`src/rtl/alu_seq_ctrl_if.sv`:
```
// Bus between the execute-stage pipeline and the multi-cycle ALU sequencer.
// Handshake: an operation is accepted on a rising clk edge where start=1 and
// ready=1; ready is high exactly while the sequencer is idle, a start seen
// while busy is dropped (not queued), and every accepted operation produces
// exactly one single-cycle done pulse unless reset aborts it first.
interface alu_seq_ctrl_if #(
   parameter int WIDTH = 32
);
   logic             start;
   logic [2:0]       sel;
   logic [WIDTH-1:0] a;
   logic [WIDTH-1:0] b;
   logic             ready;
   logic             busy;
   logic             done;
   logic [WIDTH-1:0] result;
   logic [WIDTH-1:0] hi;
   logic             div_zero;
   logic [1:0]       state_dbg;

   modport master (
      output start, sel, a, b,
      input  ready, busy, done, result, hi, div_zero, state_dbg
   );

   modport slave (
      input  start, sel, a, b,
      output ready, busy, done, result, hi, div_zero, state_dbg
   );
endinterface

```
`src/rtl/alu_seq_ctrl.sv`:
```
// Multi-cycle ALU sequencer: logic/add/sub/slt finish in one cycle, MUL is an
// iterative unsigned shift-add and DIV an iterative unsigned restoring divide,
// each taking WIDTH cycles while busy stalls the pipeline.
module alu_seq_ctrl #(
   parameter int WIDTH = 32
) (
   input logic          clk,
   input logic          rst,
   alu_seq_ctrl_if.slave bus
);
   localparam int CW = $clog2(WIDTH + 1);

   localparam logic [2:0] SEL_AND = 3'b001;
   localparam logic [2:0] SEL_OR  = 3'b010;
   localparam logic [2:0] SEL_SUB = 3'b011;
   localparam logic [2:0] SEL_MUL = 3'b100;
   localparam logic [2:0] SEL_DIV = 3'b101;
   localparam logic [2:0] SEL_ADD = 3'b110;
   localparam logic [2:0] SEL_SLT = 3'b111;

   typedef enum logic [1:0] {
      S_IDLE = 2'd0,
      S_MUL  = 2'd1,
      S_DIV  = 2'd2
   } state_t;

   state_t             state;
   logic [CW-1:0]      count;
   logic [2*WIDTH-1:0] acc;       // MUL product accumulator
   logic [2*WIDTH-1:0] mcand;     // multiplicand, shifted left each step
   logic [WIDTH-1:0]   shreg;     // MUL: multiplier (shifts right); DIV: dividend in, quotient out
   logic [WIDTH-1:0]   divisor;
   logic [WIDTH-1:0]   rem;

   logic [2*WIDTH-1:0] acc_next;
   logic [WIDTH:0]     rem_sh;
   logic               q_bit;
   logic [WIDTH-1:0]   rem_next;
   logic [WIDTH-1:0]   quot_next;
   logic               last_iter;

   assign bus.ready     = (state == S_IDLE);
   assign bus.busy      = ~bus.ready;
   assign bus.state_dbg = state;

   // One iteration step of the multiplier and of the divider.
   always_comb begin
      acc_next  = acc;
      rem_sh    = '0;
      q_bit     = 1'b0;
      rem_next  = rem;
      quot_next = shreg;
      last_iter = (count == CW'(WIDTH - 1));
      if (shreg[0]) begin
         acc_next = acc + mcand;
      end
      // The partial remainder stays below the divisor, so the difference
      // always fits in WIDTH bits even though the compare needs WIDTH+1.
      rem_sh    = {rem, shreg[WIDTH-1]};
      q_bit     = (rem_sh >= {1'b0, divisor});
      rem_next  = q_bit ? (rem_sh[WIDTH-1:0] - divisor) : rem_sh[WIDTH-1:0];
      quot_next = {shreg[WIDTH-2:0], q_bit};
   end

   // Sequencer FSM with registered result, hi, div_zero and done.
   always_ff @(posedge clk) begin
      if (rst) begin
         state        <= S_IDLE;
         count        <= '0;
         acc          <= '0;
         mcand        <= '0;
         shreg        <= '0;
         divisor      <= '0;
         rem          <= '0;
         bus.done     <= 1'b0;
         bus.result   <= '0;
         bus.hi       <= '0;
         bus.div_zero <= 1'b0;
      end else begin
         bus.done <= 1'b0;
         case (state)
            S_IDLE: begin
               if (bus.start) begin
                  case (bus.sel)
                     SEL_AND, SEL_OR, SEL_SUB, SEL_ADD, SEL_SLT: begin
                        case (bus.sel)
                           SEL_AND: bus.result <= bus.a & bus.b;
                           SEL_OR:  bus.result <= bus.a | bus.b;
                           SEL_SUB: bus.result <= bus.a - bus.b;
                           SEL_ADD: bus.result <= bus.a + bus.b;
                           default: bus.result <= {{(WIDTH-1){1'b0}},
                                                   ($signed(bus.a) < $signed(bus.b))};
                        endcase
                        bus.hi       <= '0;
                        bus.div_zero <= 1'b0;
                        bus.done     <= 1'b1;
                     end
                     SEL_MUL: begin
                        acc   <= '0;
                        mcand <= {{WIDTH{1'b0}}, bus.a};
                        shreg <= bus.b;
                        count <= '0;
                        state <= S_MUL;
                     end
                     SEL_DIV: begin
                        if (bus.b == '0) begin
                           // Divide by zero resolves immediately without iterating.
                           bus.result   <= '1;
                           bus.hi       <= bus.a;
                           bus.div_zero <= 1'b1;
                           bus.done     <= 1'b1;
                        end else begin
                           shreg   <= bus.a;
                           divisor <= bus.b;
                           rem     <= '0;
                           count   <= '0;
                           state   <= S_DIV;
                        end
                     end
                     default: begin
                        // NOP completes but leaves the result registers alone.
                        bus.done <= 1'b1;
                     end
                  endcase
               end
            end
            S_MUL: begin
               acc   <= acc_next;
               mcand <= mcand << 1;
               shreg <= shreg >> 1;
               count <= count + CW'(1);
               if (last_iter) begin
                  bus.result   <= acc_next[WIDTH-1:0];
                  bus.hi       <= acc_next[2*WIDTH-1:WIDTH];
                  bus.div_zero <= 1'b0;
                  bus.done     <= 1'b1;
                  state        <= S_IDLE;
               end
            end
            S_DIV: begin
               rem   <= rem_next;
               shreg <= quot_next;
               count <= count + CW'(1);
               if (last_iter) begin
                  bus.result   <= quot_next;
                  bus.hi       <= rem_next;
                  bus.div_zero <= 1'b0;
                  bus.done     <= 1'b1;
                  state        <= S_IDLE;
               end
            end
            default: state <= S_IDLE;
         endcase
      end
   end
endmodule
```
`src/flat_wrapper.sv`:
```
// flat-port wrapper written by rule: the top's interface ports become plain ports
module alu_seq_ctrl_flat 
#(
   parameter int WIDTH = 32
)
  (clk, rst, bus_start, bus_sel, bus_a, bus_b, bus_ready, bus_busy, bus_done, bus_result, bus_hi, bus_div_zero, bus_state_dbg);
  alu_seq_ctrl_if #(.WIDTH(WIDTH)) bus_i ();
  input logic clk;
  input logic rst;
  input wire logic [$bits(bus_i.start)-1:0] bus_start;
  input wire logic [$bits(bus_i.sel)-1:0] bus_sel;
  input wire logic [$bits(bus_i.a)-1:0] bus_a;
  input wire logic [$bits(bus_i.b)-1:0] bus_b;
  output wire logic [$bits(bus_i.ready)-1:0] bus_ready;
  output wire logic [$bits(bus_i.busy)-1:0] bus_busy;
  output wire logic [$bits(bus_i.done)-1:0] bus_done;
  output wire logic [$bits(bus_i.result)-1:0] bus_result;
  output wire logic [$bits(bus_i.hi)-1:0] bus_hi;
  output wire logic [$bits(bus_i.div_zero)-1:0] bus_div_zero;
  output wire logic [$bits(bus_i.state_dbg)-1:0] bus_state_dbg;
  assign bus_i.start = bus_start;
  assign bus_i.sel = bus_sel;
  assign bus_i.a = bus_a;
  assign bus_i.b = bus_b;
  assign bus_ready = bus_i.ready;
  assign bus_busy = bus_i.busy;
  assign bus_done = bus_i.done;
  assign bus_result = bus_i.result;
  assign bus_hi = bus_i.hi;
  assign bus_div_zero = bus_i.div_zero;
  assign bus_state_dbg = bus_i.state_dbg;
  alu_seq_ctrl #(.WIDTH(WIDTH)) u_core (.clk(clk), .rst(rst), .bus(bus_i));
endmodule
```
`config.mk`:
```
export PLATFORM = ihp-sg13g2
export DESIGN_NAME = alu_seq_ctrl_flat
export DESIGN_NICKNAME = d
export VERILOG_FILES = /design/src/rtl/alu_seq_ctrl_if.sv /design/src/rtl/alu_seq_ctrl.sv /design/src/flat_wrapper.sv
export SDC_FILE = /design/constraint.sdc
export NUM_CORES = 1
export LEC_CHECK = 0
export ABC_AREA = 1
export BUFFER_PORTS_ARGS = -buffer_cell sg13g2_buf_2
export CORE_MARGIN = 17
export CORE_UTILIZATION = 41
export DETAILED_ROUTE_END_ITERATION = 7
export PLACE_DENSITY = 0.62
export REMOVE_ABC_BUFFERS = 1
export SYNTH_ARGS = -nofsm -noshare
export SYNTH_HDL_FRONTEND = slang
export SYNTH_SLANG_ARGS = --single-unit
```
`constraint.sdc`:
```
create_clock -name clk -period 6.8 [get_ports clk]
set_input_delay 0.68 -clock clk [delete_from_list [all_inputs] [get_ports clk]]
set_output_delay 0.68 -clock clk [all_outputs]
set_load 0.01 [all_outputs]
```
==> results of run 1 <==
## critical path: cells and delay by family, from the launching register on
kind                      cells  cell delay, ns
AOI/OAI and AO/OA             4            0.32
DFF                           1            0.20
and+or+nand+nor              33            2.24
xor gates and xnor gates      1            0.13
buffers and inverters         4            0.83
## how the worst min path moves through the flow
| stage | endpoint | cells past startpoint | from |
|---|---|---|---|
| 2_1_floorplan | u_core.count[1] | 2 | u_core.count[1] |
| 3_3_place_gp | u_core.count[1] | 2 | u_core.count[1] |
| 3_5_place_dp | u_core.count[4] | 2 | u_core.count[4] |
| 4_1_cts | u_core.count[4] | 2 | u_core.count[4] |
| 5_1_grt | u_core.count[1] | 2 | u_core.count[1] |
| 6_report | u_core.count[4] | 2 | u_core.count[4] |
## Yosys cell counts (all sizes together) (4+ instances only)
master / number
dlygate4sd2: 5
a21oi: 605
nand4: 4
a21o: 6
a22oi: 73
and2: 32
xnor2: 40
xor2: 14
nor4: 34
buf: 229
nand3b: 28
nand3: 147
nor3: 74
o21ai: 300
a221oi: 12
nor2b: 63
nand2b: 72
inv: 426
nor2: 466
nand2: 619
dfrbpq: 298
## layout by cell type, fill, tap and decap left out, drive strengths merged
cell type,count
nor4,34
dfrbpq,298
buf,409
nor2b,63
nand4,4
nor2,466
nand2b,72
or2,2
o21ai,300
a21o,6
nand3b,28
nand3,147
xnor2,40
a22oi,73
a21oi,605
inv,426
and2,32
nand2,619
nor3,74
tiehi,298
and3,2
xor2,14
a221oi,12
## report_power, final
group	total [mW]	switching, mW	internal [mW]
logic	0.748	0.506	0.241
registers	2.53	0.0452	2.49
clock network	1.65	0.575	1.07
total	4.93	1.13	3.80
## layout make-up
type / instances / area (um2) / share of cell area [%]
clock buffers: 50 / 2268 / 4.808
inverters: 426 / 2390 / 5.065
repair buffers: 359 / 2858 / 6.057
multi-input cells: 2593 / 22900 / 48.54
flip-flops and latches: 298 / 14600 / 30.95
tie cells: 298 / 2163 / 4.584
## metal layers
layer   vias to the layer above  part of all wire, %  wire, um
Metal4                        6                  2.5      2647
Metal2                    10410                   47     49590
Metal3                      420                   50     52840
Metal5                        -                 0.14       146
Metal1                    12480                    -         -
## cells by family (layout without fill, tap and decap cells)
family          Yosys count  in the layout
other cells               1            298
xor+xnor                 54             54
buf+inv                 660            835
compound gates          996            996
flops                   298            298
simple gates           1543           1543
## registers in the layout, summed over array words and instances, names as in the netlist
signal,cells
u_core.acc,64
u_core.mcand,64
u_core.bus.hi,32
u_core.bus.result,32
u_core.divisor,32
u_core.rem,32
u_core.shreg,32
u_core.count,6
u_core.bus.state_dbg,2
u_core.bus.div_zero,1
u_core.bus.done,1
==> qor.log, run 1 <==
qor: finish.fillCellCount 6743
qor: sta.hold_ws 0.2917 ns
qor: critical_path.reg2reg_to u_core.rem[7]
qor: clock_tree.cts.sink_count 298
qor: power.report.power.total 4.927 mW
qor: sta.worst-slew-pin-transition 0.5654 ns
qor: critical_path.critPathLaunch u_core.divisor[1]
qor: logic_synthesis.postSynthRegisterBits 298
qor: critical_path.slowest_delay 0.23 ns
qor: global_route.grt.metal4_usage 0.03598%
qor: global_route.first_global_vias 23040
qor: global_route.grt_pass1_wl 157.5 mm
qor: finish.post_route_cells_drive_above_1_share 9.866%
qor: clock_tree.cts_hold_repair.buffers 0
qor: critical_path.r2r_start u_core.divisor[1]
qor: placement.pre_cts_slack 3.018 ns
qor: floorplanning.tapcell.inserted 0
qor: logic_synthesis.synth_area_per_cell 12.19 um2
qor: critical_path.cp.arrival 3.99 ns
qor: detailed_routing.vias_per_cell 5.794
qor: global_route.grt.metal2_usage 22.71%
qor: clock_tree.cts_tree done
qor: power.ir_drop 3.717 mV
qor: detailed_routing.detailedRoute.firstPassIterationCount 5
qor: sta.slew_headroom 77.45%
qor: critical_path.largest_fanout_on_the_critical_path 8
qor: placement.port_buffers 139
qor: critical_path.critical_path.endpoint_type register
qor: sta.timing.final.crit_share 56.43%
qor: sta.finalClockSkew 0.006520 ns
qor: logic_synthesis.ys_seq_area_share 33.72%
qor: critical_path.r2r.worst_path.cells 42
qor: detailed_routing.drt_iter0_drc 1177
qor: hold_path.worst_hold_check_path_type reg -> reg
qor: logic_synthesis.ys_types 36
qor: clock_tree.cts.clk_slew.worst_paths 0.02 ns
qor: logic_synthesis.post_synth_and_or_nand_nor_area_fraction 29.65%
qor: outcome.run_status finished clean
qor: critical_path.criticalPathCategory reg -> reg
qor: detailed_routing.detailroute.via_count 23310
qor: placement.detailed_place_hpwl 87.12 mm
qor: logic_synthesis.yosys.area_share.xor_xnor 1.810%
qor: global_route.global_route.peak_usage_layer Metal2
qor: floorplanning.initial_core_util 41.53%
qor: power.cellPowerDensity 104.4 nW/um2
qor: clock_tree.maximum_buffer_depth_of_the_clock_tree 3
qor: logic_synthesis.synth_area 43300 um2
qor: global_route.maximum_number_of_pins_on_one_net_before_global_route_repair 9
qor: logic_synthesis.netlist_top_cells_area dfrbpq_1, a21oi_1, nand2_1
qor: finish.layout.core_utilization 45.25%
qor: global_route.antenna_found_initial 0
qor: clock_tree.post-cts-setup-buffers 0
qor: power.leakage_power 3704 nW
qor: logic_synthesis.synthCells 3552
qor: clock_tree.cts.repair.resized 0
qor: sta.clock.fmax 0.2606 GHz
qor: logic_synthesis.yosysTopAreaCell dfrbpq_1
qor: sta.timing.final.hold_violations 0
qor: placement.gp_routability_congestion 0.5092
qor: logic_synthesis.synth_compound_area_share 21.42%
qor: detailed_routing.total_drc_errors_in_the_routed_layout 0
qor: critical_path.crit_top_cell nand2_2
qor: global_route.overflow_left_after_global_routing 0
qor: sta.slew_violations 0
qor: floorplanning.core.rowCount 85
qor: sta.fin_setup_tns 0 ns
qor: logic_synthesis.synthesis.yosys.warnings 1
qor: global_route.gr-usage-metal3 19.21%
qor: detailed_routing.avgRoutedWirePerCell 26.15 um
qor: sta.setup-violations-final 0
qor: logic_synthesis.synth.mux.area_fraction 0%
qor: placement.numPlacedInstances 3974
qor: clock_tree.numCtsBuffers 47
qor: detailed_routing.drt-total-wl 105.2 mm
qor: sta.fanout_violations 0
qor: global_route.grt_usage 10.44%
qor: sta.timing.final.ws_setup 2.963 ns
qor: critical_path.crit_required 6.95 ns
qor: clock_tree.cts_htree_levels 3
qor: finish.antenna_cells 0
qor: logic_synthesis.synthDominantCellAreaShare 33.72%
qor: critical_path.timing.critical_path.to u_core.rem[7]
qor: logic_synthesis.main_combinational_cell_family_by_area_after_synthesis simple AND/OR/NAND/NOR gates
qor: flow_run.max-cap-violations 0
qor: logic_synthesis.synth_ff_type dfrbpq_1
qor: critical_path.critPathLaunchType register
qor: finish.finish.instance_area 47180 um2
qor: detailed_routing.post_route_ant_nets 0
qor: floorplanning.ios 140
qor: clock_tree.clk-insertion-delay-late 0.28 ns
qor: finish.nets 4093
qor: finish.synthToLayoutAreaGrowth 8.955%
qor: critical_path.crit_path_top_delay_cell buf_1
qor: floorplanning.die_y 359.0 um
qor: clock_tree.cts.root.buffer_cell buf_16
qor: floorplanning.die-area 128900 um2
qor: floorplanning.die_w 359.0 um
qor: sta.post-route-min-period 3.837 ns
qor: finish.layoutNonFillerInstCount 4024
qor: critical_path.slack_of_the_worst_reg_to_reg_path 2.96 ns
qor: floorplanning.core_region_area 104300 um2
qor: sta.grt_setup_unrepaired false
qor: placement.dpl_cell_area 44910 um2
(Power assumes the default switching activity.)
==> run 2: changes to the inputs <==
- PLACE_DENSITY: 0.62 -> 0.64
- clock period: 6.8 -> 3.35 ns (I/O delays scaled with it)
==> run 2 against run 1 <==
Effect of this change:
- power increased by 110%
- via count increased by 3.4%
- count of clock-buffer cells in the layout is the same
- highest routed layer unchanged
==> qor.log, run 2 (same netlist as run 1, synthesis figures left out) <==
qor: sta.slew_violations 0 [unchanged]
qor: hold_path.worst_hold_check_path_type reg -> reg
qor: power.report.power.total 10.22 mW [+110%]
qor: global_route.antenna_found_initial 1 [+1]
qor: finish.area_used_by_sequential_logic_in_the_layout 14610 um2 [about the same]
qor: critical_path.critPathLaunchType register
qor: finish.antenna_cells 0 [unchanged]
qor: global_route.grt_pass1_wl 160.4 mm [+1.8%]
qor: finish.post_route_cells_drive_above_1_share 11.66% [+1.8 points]
qor: finish.fillCellCount 6709 [-0.50%]
qor: clock_tree.cts_tree done
qor: global_route.gr-usage-metal3 19.71% [+0.50 points]
qor: clock_tree.cts_hold_repair.buffers 0 [unchanged]
qor: critical_path.critPathTopFamily simple AND/OR/NAND/NOR gates
qor: sta.timing.final.hold_violations 0 [unchanged]
qor: detailed_routing.drt_iter0_drc 1245 [+5.8%]
qor: detailed_routing.post_route_ant_nets 0 [unchanged]
qor: finish.mostFrequentLayoutCells a21oi_1, nand2_1, nor2_1, inv_1, buf_1
qor: sta.fanout_violations 0 [unchanged]
qor: sta.finalClockSkew 0.01189 ns [+0.005369 ns]
qor: critical_path.criticalPathCategory reg -> reg
qor: finish.nets 4202 [+2.7%]
qor: placement.gp_routability_congestion 0.5111 [+0.37%]
qor: power.ir_drop 12.64 mV [+240%]
qor: critical_path.cp.arrival 3.41 ns [-0.58 ns]
qor: global_route.maximum_number_of_pins_on_one_net_before_global_route_repair 9 [unchanged]
qor: floorplanning.tapcell.inserted 0 [unchanged]
qor: clock_tree.clk-insertion-delay-late 0.29 ns [about the same]
qor: clock_tree.cts.root.buffer_cell buf_16
qor: sta.clock.fmax 0.3080 GHz [+18%]
qor: floorplanning.die-area 128900 um2 [unchanged]
qor: power.leakage_power 3635 nW [-1.9%]
qor: detailed_routing.avgRoutedWirePerCell 26.08 um [-0.28%]
qor: critical_path.timing.critical_path.buf_inv 2 [-2]
qor: clock_tree.numCtsBuffers 47 [unchanged]
qor: sta.slew_headroom 81.00% [+3.6 points]
qor: sta.timing.final.crit_share 96.91% [+40 points]
qor: detailed_routing.detailroute.via_count 24120 [+3.4%]
qor: floorplanning.initial_core_util 41.53% [unchanged]
qor: outcome.run_status finished clean
qor: sta.post-route-min-period 3.247 ns [-0.5905 ns]
qor: sta.setup-violations-final 0 [unchanged]
qor: global_route.grt.metal2_usage 22.91% [+0.20 points]
qor: floorplanning.die_w 359.0 um [unchanged]
qor: detailed_routing.drt-total-wl 107.8 mm [+2.4%]
qor: finish.multiInputGateArea 23120 um2 [+0.96%]
qor: detailed_routing.vias_per_cell 5.835 [+0.71%]
qor: power.cellPowerDensity 211.0 nW/um2 [+100%]
qor: sta.worst-slew-pin-transition 0.4764 ns [-0.08902 ns]
qor: critical_path.critical_path.endpoint_type register
qor: placement.port_buffers 139 [unchanged]
qor: global_route.grt.metal4_usage 0.09158% [+0.056 points]
qor: critical_path.largest_fanout_on_the_critical_path 4 [-4]
qor: hold_path.timing.hold.worst.start u_core.count[2]
qor: critical_path.crit_required 3.51 ns [-3.44 ns]
qor: global_route.grt_usage 10.63% [+0.18 points]
qor: clock_tree.cts_htree_levels 3 [unchanged]
qor: finish.layout_commonest_cell a21oi_1
qor: finish.biggest_registers_after_layout u_core.acc: 64 flops, u_core.mcand: 64 flops
qor: placement.dpl_cell_area 45440 um2 [+1.2%]
qor: sta.grt_setup_unrepaired true
qor: placement.detailed_place_hpwl 88.20 mm [+1.2%]
qor: sta.fin_setup_tns 0 ns [unchanged]
qor: finish.finish.instance_area 48430 um2 [+2.7%]
qor: detailed_routing.total_drc_errors_in_the_routed_layout 0 [unchanged]
qor: global_route.global_route.peak_usage_layer Metal2
qor: flow_run.max-cap-violations 0 [unchanged]
qor: critical_path.critPathLaunch u_core.mcand[0]
qor: floorplanning.core_region_area 104300 um2 [unchanged]
qor: global_route.first_global_vias 23350 [+1.4%]
qor: floorplanning.ios 140 [unchanged]
qor: detailed_routing.detailedRoute.firstPassIterationCount 6 [+1]
qor: clock_tree.cts.clk_slew.worst_paths 0.03 ns [about the same]
qor: finish.synthToLayoutAreaGrowth 11.85%
qor: clock_tree.maximum_buffer_depth_of_the_clock_tree 3 [unchanged]
qor: critical_path.crit_top_cell nand2_2
qor: global_route.overflow_left_after_global_routing 0 [unchanged]
qor: floorplanning.die_y 359.0 um [unchanged]
qor: clock_tree.cts.sink_count 298 [unchanged]
qor: critical_path.slowest_delay 0.19 ns [-0.04 ns]
qor: critical_path.r2r_start u_core.mcand[0]
qor: floorplanning.core.rowCount 85 [unchanged]
qor: critical_path.crit_path_top_delay_cell dfrbpq_2
## run 2: cell count changes in the layout (fill, tap and decap cells not counted), sizes merged
| cell | previous run | this run |
|---|---|---|
| buf | 409 | 518 |
## run 2: power by group
part	total (mW)	switching, mW	internal (mW)
sequential	5.14	0.0903	5.05
combinational	1.74	1.09	0.649
clock	3.34	1.17	2.17
## run 2: cell type report
| cell class | count | area share, % |
|---|---|---|
| clock buffer | 50 | 4.683 |
| timing repair buffer | 468 | 7.995 |
| sequential | 298 | 30.17 |
| inverter | 426 | 4.945 |
| tie | 298 | 4.466 |
| multi-input combinational | 2593 | 47.74 |
## run 2: worst min-delay path, stage by stage (launching register included)
cell and delay (ns):
dfrbpq_1 0.17, a21oi_1 0.04, nor3_1 0.04
## run 2: per-stage QoR
stage | utilization, % | setup slack (ns) | cells | hold WS [ns]
floorplan | - | -3.395 | 3615 | 0.2689
global placement | 43.59 | 0.06873 | 4038 | 0.2823
detailed placement | 43.59 | -0.03550 | 4038 | 0.2850
CTS | 45.77 | 0.03533 | 4088 | 0.2224
global route | 46.45 | -0.1777 | 4133 | 0.2449
finish | 46.45 | 0.1034 | 4133 | 0.2913
## run 2: worst paths after layout
kind | to | slack, ns | cells after the start
min | u_core.count[2] | 0.29 | 2
max | u_core.bus.hi[29] | 0.10 | 46
min reg2reg | u_core.count[2] | 0.29 | 2
max reg2reg | u_core.bus.hi[29] | 0.10 | 46
## run 2: what timing repair did
action,4_1_cts,5_1_grt
setup buffers,0,47
pin swaps,0,26
setup endpoints to repair,10,76
gates resized for setup,1,82
gates cloned,0,0
## run 2: per-layer routing
layer,wire (um),vias to the layer above
Metal5,78,-
Metal4,3886,10
Metal3,54170,660
Metal2,49630,10760
Metal1,-,12680
